### config.mk
export PLATFORM = asap7
export DESIGN_NAME = host_req_tag_tracker
export DESIGN_NICKNAME = d
export VERILOG_FILES = /design/src/rtl/host_req_tag_tracker.sv
export SDC_FILE = /design/constraint.sdc
export NUM_CORES = 1
export LEC_CHECK = 0
export BUFFER_PORTS_ARGS = -buffer_cell BUFx2_ASAP7_75t_R
export CORE_ASPECT_RATIO = 1.2
export CORE_UTILIZATION = 50
export CORNER = TC
export DETAILED_ROUTE_END_ITERATION = 16
export PLACE_DENSITY_LB_ADDON = 0.1
export SLEW_MARGIN = 20
export SYNTH_ARGS = -nofsm -noshare
export SYNTH_HDL_FRONTEND = slang
export SYNTH_SLANG_ARGS = --single-unit
export TNS_END_PERCENT = 5
### constraint.sdc
# times in ps, capacitances in fF
create_clock -name clk -period 930 [get_ports clk]
set_input_delay 93 -clock clk [delete_from_list [all_inputs] [get_ports clk]]
set_output_delay 93 -clock clk [all_outputs]
set_load 2 [all_outputs]
### src/rtl/host_req_tag_tracker.sv
// Host request tag tracker: allocates host tags to L2 stream requests and maps host responses back to stream IDs.
// Optional HOST_REQ_TAG_CHECK_EN: drop responses for unallocated tags and raise a sticky o_err.
module host_req_tag_tracker #(
   parameter int addr_width   = 64,
   parameter int nstrms       = 64,
   parameter int nstrms_width = $clog2(nstrms),
   parameter int ntags        = 32,
   parameter int tag_width    = $clog2(ntags)
) (
   input  logic                    clk,
   input  logic                    reset,
   input  logic                    i_req_v,
   output logic                    i_req_r,
   input  logic [nstrms_width-1:0] i_req_sid,
   input  logic [addr_width-1:0]   i_req_ea,
   output logic                    o_host_v,
   input  logic                    o_host_r,
   output logic [tag_width-1:0]    o_host_tag,
   output logic [addr_width-1:0]   o_host_ea,
   input  logic                    i_host_v,
   output logic                    i_host_r,
   input  logic [tag_width-1:0]    i_host_tag,
   output logic                    o_rsp_v,
   input  logic                    o_rsp_r,
   output logic [nstrms_width-1:0] o_rsp_sid,
   output logic [tag_width:0]      o_cnt,
   output logic                    o_err
);

   localparam int cnt_w = tag_width + 1;

   // Handshakes: a transfer happens in a cycle where valid and ready are both high;
   // valid, once raised, holds with stable payload until the transfer.
   logic [ntags-1:0]        free;
   logic [nstrms_width-1:0] sid_tbl [ntags];
   logic [tag_width-1:0]    alloc_tag;
   logic [ntags-1:0]        alloc_mask;
   logic [ntags-1:0]        rel_mask;
   logic                    any_free;
   logic                    req_fire;
   logic                    host_fire;
   logic                    rel_ok;
   logic                    rsp_load;

   // Lowest-index free tag wins.
   always_comb begin
      alloc_tag = '0;
      for (int i = ntags - 1; i >= 0; i--) begin
         if (free[i]) alloc_tag = tag_width'(i);
      end
   end

   assign any_free  = |free;
   assign i_req_r   = (~o_host_v | o_host_r) & any_free & ~reset;
   assign i_host_r  = ~o_rsp_v | o_rsp_r;
   assign req_fire  = i_req_v & i_req_r;
   assign host_fire = i_host_v & i_host_r;

`ifdef HOST_REQ_TAG_CHECK_EN
   assign rel_ok = ~free[i_host_tag];
`else
   assign rel_ok = 1'b1;
`endif

   assign rsp_load = host_fire & rel_ok;

   always_comb begin
      alloc_mask = '0;
      rel_mask   = '0;
      if (req_fire) alloc_mask[alloc_tag] = 1'b1;
      if (rsp_load) rel_mask[i_host_tag] = 1'b1;
   end

   // Table holds stale entries after reset; only allocated tags are ever read legally.
   always_ff @(posedge clk) begin
      if (req_fire) sid_tbl[alloc_tag] <= i_req_sid;
   end

   always_ff @(posedge clk) begin
      if (reset) begin
         free       <= '1;
         o_host_v   <= 1'b0;
         o_host_tag <= '0;
         o_host_ea  <= '0;
         o_rsp_v    <= 1'b0;
         o_rsp_sid  <= '0;
         o_cnt      <= '0;
      end else begin
         // Allocation sees the pre-update free vector, so a tag released this cycle is not reused until the next.
         free <= (free & ~alloc_mask) | rel_mask;

         if (req_fire) begin
            o_host_v   <= 1'b1;
            o_host_tag <= alloc_tag;
            o_host_ea  <= i_req_ea;
         end else if (o_host_r) begin
            o_host_v <= 1'b0;
         end

         if (rsp_load) begin
            o_rsp_v   <= 1'b1;
            o_rsp_sid <= sid_tbl[i_host_tag];
         end else if (o_rsp_r) begin
            o_rsp_v <= 1'b0;
         end

         case ({req_fire, rsp_load})
            2'b10:   o_cnt <= o_cnt + cnt_w'(1);
            2'b01:   o_cnt <= o_cnt - cnt_w'(1);
            default: o_cnt <= o_cnt;
         endcase
      end
   end

`ifdef HOST_REQ_TAG_CHECK_EN
   always_ff @(posedge clk) begin
      if (reset) begin
         o_err <= 1'b0;
      end else if (host_fire & ~rel_ok) begin
         o_err <= 1'b1;
      end
   end
`else
   assign o_err = 1'b0;
`endif

endmodule

==> metrics, run 1 <==
status finished, final reports clean; Seq pwr share 0.515; most common cell after layout, fill and taps aside DFFHQNx1; FP Rows 83; fin crit share 0.596; number of global-route vias before repair about 14000; syn nets roughly 1800; fill count between 2000 and 2500; syn avg cell area 0.129 µm²; grt M3 use 0.251; CTS tree done; Antenna Diode Count 0; largest net degree at the start of global routing 82; Register Area around 90 µm²; post-DP HPWL roughly 3500 µm; reg-to-reg startpoint free[10]$_SDFF_PP1_; Non-Filler Instances 1890; Synth cell types 41; Worst-Margin Slew ~230 ps; CORE AREA 422 µm²; Tot Pwr between 0.8 and 0.9 mW; Data required, critical path 1004 ps; final core utilization 0.540; Slew Viols, Final 0; top cell type's share of synthesized area 0.418; GR Layer Usage M4 0.0285; register bit count reported by yosys ~310; starting density of the core 0.508; cts bufs inserted 17; pwr dens roughly 3600 mW/mm²; Synth warnings 1; wire per inst slightly below 3 µm; Skew-Pair Late Insertion Delay between 80 and 90 ps; synth top area cells DFFHQNx1 (42%), OA211x2 (8.7%), NAND2x1 (7.2%); sw frac 0.246; Antenna Nets Post-Route 0; proportion of layout cells with a drive suffix above 1 0.311; RR Endpoint o_cnt[0]$_SDFFE_PP0P_; Fin. Hold Viols 0; Placer Congestion just over 0.6; worst setup path endpoint o_cnt[0]$_SDFFE_PP0P_; Chip Width between 20 and 25 µm; most frequent cells in the layout DFFHQNx1 (307), INVx1 (232), NAND2x1 (176); Placed Cells about 1900; worst hold path type in -> reg; Max Freq approximately 1.8 GHz; RSZ-0062 raised after global routing no; CP Capture Type flop; first-pass GRT wire length ~8000 µm; initial DRC count 485; Post-Syn Instances ~1700; Crit. Startpoint free[10]$_SDFF_PP1_; critical path class reg -> reg; Pint approximately 0.6 mW; crit-path max FO 71; GRT Util Overall 0.122; grt total ovfl 0; maximum VDD drop ~1900 µV; area grow syn2layout 6.33%; hold buffer count at CTS 0; worst r2r path cells 9; number of detailed-route iterations in the first pass 4; hold path depth 3; largest area contributor in the netlist DFFHQNx1; clk slew on worst S/H paths roughly 18 ps; Psw ~0.2 mW; multi-input logic area 103 µm²; worst reg-to-reg setup slack approximately 380 ps; die span in y 24.7 µm; IO Port Bufs between 150 and 200; Clock Path Buffers 3; Combinational Power Share 0.131; Via-to-Cell Ratio between 8 and 9; vias 15900; Nets between 1500 and 2000; busiest layer in global routing M2; worst rel slew slack 0.276; Leakage roughly 210 nW; M2 Use GR 0.295; critical path arrival ~630 ps; CTS H-tree lvls 1; Max-Cap Viols 0; drc violations 0; Setup Buffers After CTS 0; fin crit period 554 ps; sequential fraction of the synthesis area 0.418; TNS Setup 0 ps; drt total wl between 5000 and 6000 µm; CP startpoint kind flop; Final Skew about 10 ps; Clock Tree Root BUFx8; clock sink total about 310; share of total power in the clock network 0.354; I/O pin count 167; Final setup viols 0; die area a little over 500 µm²; Post-Syn Area around 210 µm²; cts repair resizes 0
## cell families (layout without fill, tap and decap cells)
| family | count (synthesis) | after routing | synth area share |
|---|---|---|---|
| AO/OA/AOI/OAI | 516 | 516 | 0.273 |
| other | 1 | 1 | 0.000204 |
| buffers and inverters | 384 | 440 | 0.103 |
| XOR/XNOR | 3 | 3 | 0.00224 |
| AND/OR/NAND/NOR | 455 | 455 | 0.202 |
| adder cells (fa/ha/maj) | 2 | 2 | 0.00190 |
| flip-flops | 307 | 307 | 0.418 |
## registers in the layout, indices dropped and copies added (netlist names)
register    cells
o_cnt           6
sid_tbl       192
o_rsp_sid       6
o_host_v        1
free           32
o_host_tag      5
o_host_ea      64
o_rsp_v         1
## synthesized netlist by cell type
master and n:
OR4x1 9, BUFx4f 1, AND2x2 14, INVx2 1, AOI22x1 1, INVx1 234, OR4x2 3, NAND3x1 10
OR5x1 9, AO222x2 4, DFFHQNx1 307, OR3x1 85, OR2x6 1, AOI21x1 9, AND4x1 59, OA31x2 1
AO221x2 1, OA211x2 160, OR2x2 4, NAND2x2 1, NAND3x2 5, OAI22x1 48, XNOR2x2 3, AO22x1 2
AND5x2 1, NAND2x1 176, AND4x2 2, BUFx6f 9, AND3x1 41, AND5x1 3, AO21x1 119, OAI21x1 12
BUFx3 11, BUFx2 128, AOI211x1 2, NOR2x1 32, AO211x2 6, TIELOx1 1, OA21x2 121, AO221x1 30
FAx1 2
## per-layer routing
layer | share of wire | routed length, µm
M2 | 0.37 | 2050
M3 | 0.48 | 2650
M4 | 0.12 | 639
M5 | 0.022 | 122
M6 | 0.00091 | 5
M7 | 0 | 0
## through the flow
step | setup slack, ps | instance area (µm²) | hold slack [ps]
global placement | 350 | 220 | 52.5
finish | 376 | 228 | 30.3
floorplan | 452 | 214 | 50.6
detailed placement | 343 | 220 | 52.7
CTS | 375 | 227 | 28.3
global route | 365 | 228 | 28.6
## how the worst min path moves through the flow
stage	start	endpoint	slack [ps]
3_3_place_gp	sid_tbl[16][1]$_DFFE_PP_	sid_tbl[16][1]$_DFFE_PP_	52
3_5_place_dp	sid_tbl[20][3]$_DFFE_PP_	sid_tbl[20][3]$_DFFE_PP_	53
4_1_cts	i_host_v	o_rsp_v$_SDFFE_PP0P_	28
5_1_grt	i_host_v	o_rsp_v$_SDFFE_PP0P_	29
6_report	i_host_v	o_rsp_v$_SDFFE_PP0P_	30
2_1_floorplan	sid_tbl[20][5]$_DFFE_PP_	sid_tbl[20][5]$_DFFE_PP_	51
## worst max-delay path: stages, from the launching register on
cell and delay (ps):
DFFHQNx1 80, AND4x2 55, AND5x2 49, AND4x2 41
BUFx3 75, NOR2x1 35, BUFx3 67, XNOR2x2 56
XNOR2x2 32, AND2x2 19
## power by group through the flow
stage	sequential (mW)	combinational (mW)	clock, mW
finish	0.420	0.107	0.288
global route	0.420	0.111	0.300
CTS	0.421	0.106	0.289
detailed placement	0.433	0.106	0
global placement	0.433	0.106	0
floorplan	0.432	0.0830	0
## area by class of cell
cell class              instances  share of cell area
multi-input cells             976               0.451
flip-flops and latches        307               0.393
repair buffers                177              0.0593
inverters                     235              0.0453
clock buffers                  27              0.0299
well taps                     166              0.0212
clock inverters                 1            0.000320
tie cells                       1            0.000192
No activity file was read; power rests on OpenSTA's default activity.
==> run 2, diff against run 1 <==
==> constraint.sdc (replaced) <==
# times in ps, capacitances in fF
create_clock -name clk -period 575 [get_ports clk]
set_input_delay 57.5 -clock clk [delete_from_list [all_inputs] [get_ports clk]]
set_output_delay 57.5 -clock clk [all_outputs]
set_load 2 [all_outputs]
==> run 2 against run 1 <==
  * Critical path depth up 4
  * Clock power grew 80%
  * Clock-buffer cell count increased by 1
  * Worst setup slack lost 320 ps
  * Hold slack worse by 15 ps
  * Flip-flop and latch count stayed put
  * Non-clock buffer count grew 11
  * Largest power group unchanged
==> metrics, run 2 (synthesis results as in run 1) <==
status finished, final reports clean; Final Skew slightly above 10 ps; first-pass GRT wire length about 8000 µm; Fin. Hold Viols 0; max reg flops between 150 and 200; design area around 230 µm²; maximum VDD drop roughly 3000 µV; Clock Tree Root BUFx8; post-place instance area between 200 and 250 µm²; most frequent cells in the layout DFFHQNx1 (307), INVx1 (232), NAND2x1 (176); Worst-Margin Slew roughly 210 ps; CORE AREA around 420 µm²; hold path depth 3; RSZ-0062 raised after global routing no; Clock Path Buffers 3; CTS H-tree lvls 1; pwr dens a little under 6000 mW/mm²; RR Endpoint o_cnt[5]$_SDFFE_PP0P_; die area 516 µm²; most common cell after layout, fill and taps aside DFFHQNx1; FP Rows between 80 and 90; Via-to-Cell Ratio 8.20; Antenna Diode Count 0; Antenna Nets Post-Route 0; clock sink total 307; proportion of layout cells with a drive suffix above 1 0.316; Max-Cap Viols 0; Crit. Startpoint free[11]$_SDFF_PP1_; worst setup path endpoint o_cnt[5]$_SDFFE_PP0P_; Non-Filler Instances roughly 1900; number of detailed-route iterations in the first pass 4; Placed Cells approximately 1900; TNS Setup 0 ps; Final setup viols 0; critical path class reg -> reg; GRT Util Overall 0.120; worst hold path type in -> reg; crit-path max FO 12; die span in y around 25 µm; cts repair resizes 0; initial DRC count ~440; Skew-Pair Late Insertion Delay 90 ps; CP Capture Type flop; cts bufs inserted 18; Chip Width 20.9 µm; wire per inst approximately 2.8 µm; grt total ovfl 0; number of global-route vias before repair 13500; drc violations 0; Biggest register sid_tbl; I/O pin count between 150 and 200; area grow syn2layout 7.56%; Top Registers sid_tbl: 192 flops, o_host_ea: 64 flops, free: 32 flops; starting density of the core 0.508; Data required, critical path 658 ps; drt total wl approximately 5400 µm; post-DP HPWL about 3500 µm; worst r2r path cells 13; vias 15600; CP startpoint kind flop; worst reg-to-reg setup slack between 50 and 60 ps; Placer Congestion slightly above 0.6; Leakage approximately 210 nW; IO Port Bufs 165; clk slew on worst S/H paths between 20 and 25 ps; reg-to-reg startpoint free[11]$_SDFF_PP1_; critical path arrival 599 ps; fin crit share 0.898; worst rel slew slack 0.338; Max Freq 1.94 GHz; CTS tree done; fin crit period ~520 ps; Nets about 1800; Slew Viols, Final 0; largest net degree at the start of global routing slightly below 80
[run 2: worst min path at each step]
stage	from	to	slack [ps]
3_3_place_gp	sid_tbl[16][4]$_DFFE_PP_	sid_tbl[16][4]$_DFFE_PP_	52
2_1_floorplan	sid_tbl[20][5]$_DFFE_PP_	sid_tbl[20][5]$_DFFE_PP_	51
4_1_cts	o_host_r	o_host_v$_SDFFE_PP0P_	0.3
3_5_place_dp	sid_tbl[16][4]$_DFFE_PP_	sid_tbl[16][4]$_DFFE_PP_	52
6_report	i_req_ea[24]	o_host_ea[24]$_SDFFE_PP0P_	15
5_1_grt	i_req_ea[13]	o_host_ea[13]$_SDFFE_PP0P_	13
[run 2: layout make-up]
| class | count | area (µm²) |
|---|---|---|
| fill | 2213 | 192 |
| clock buffer | 28 | 7.67 |
| tap | 166 | 4.84 |
| multi-input combinational | 976 | 103 |
| tie | 1 | 0.0437 |
| sequential | 307 | 89.5 |
| timing repair buffer | 188 | 14.8 |
| clock inverter | 3 | 0.583 |
| inverter | 235 | 10.3 |
[run 2: per-layer routing]
layer	vias up	wire length (µm)	track usage	share of wire
M7	-	0	0	0
M1	5872	-	-	-
M2	8648	2040	0.281	0.38
M3	982	2680	0.256	0.50
M6	0	0	0	0
M4	101	531	0.0230	0.099
M5	2	127	0.0227	0.024
[run 2: through the flow]
step / power [mW] / hold slack (ps) / utilization / setup WS [ps]
2_1_floorplan: 0.833 / 50.6 / - / 97.1
3_3_place_gp: 0.873 / 51.8 / 0.524 / 71.9
3_5_place_dp: 0.874 / 52.4 / 0.524 / 66.2
4_1_cts: 1.37 / 0.329 / 0.544 / 62.5
5_1_grt: 1.40 / 13.0 / 0.546 / 46.8
6_report: 1.37 / 15.0 / 0.546 / 58.9
[run 2: worst max-delay path, stage by stage, from the launching register on]
cell	delay, ps
DFFHQNx1	68
AND4x2	49
AND5x2	48
AND4x2	48
OR2x6	33
NAND2x2	20
INVx2	16
FAx1	38
FAx1	49
INVx1	20
OR5x1	50
OAI21x1	11
XNOR2x2	36
AND2x2	19
[run 2: repair_timing]
item / in CTS / in global routing
endpoints found under the hold margin: 1 / 1
setup buffers: 0 / 0
hold buffers: 2 / 1
[run 2: report_power, final]
group	leakage, nW	switching [mW]	internal [mW]
clock network	12.5	0.232	0.285
logic	132	0.0929	0.0821
registers	67.0	0.0143	0.665
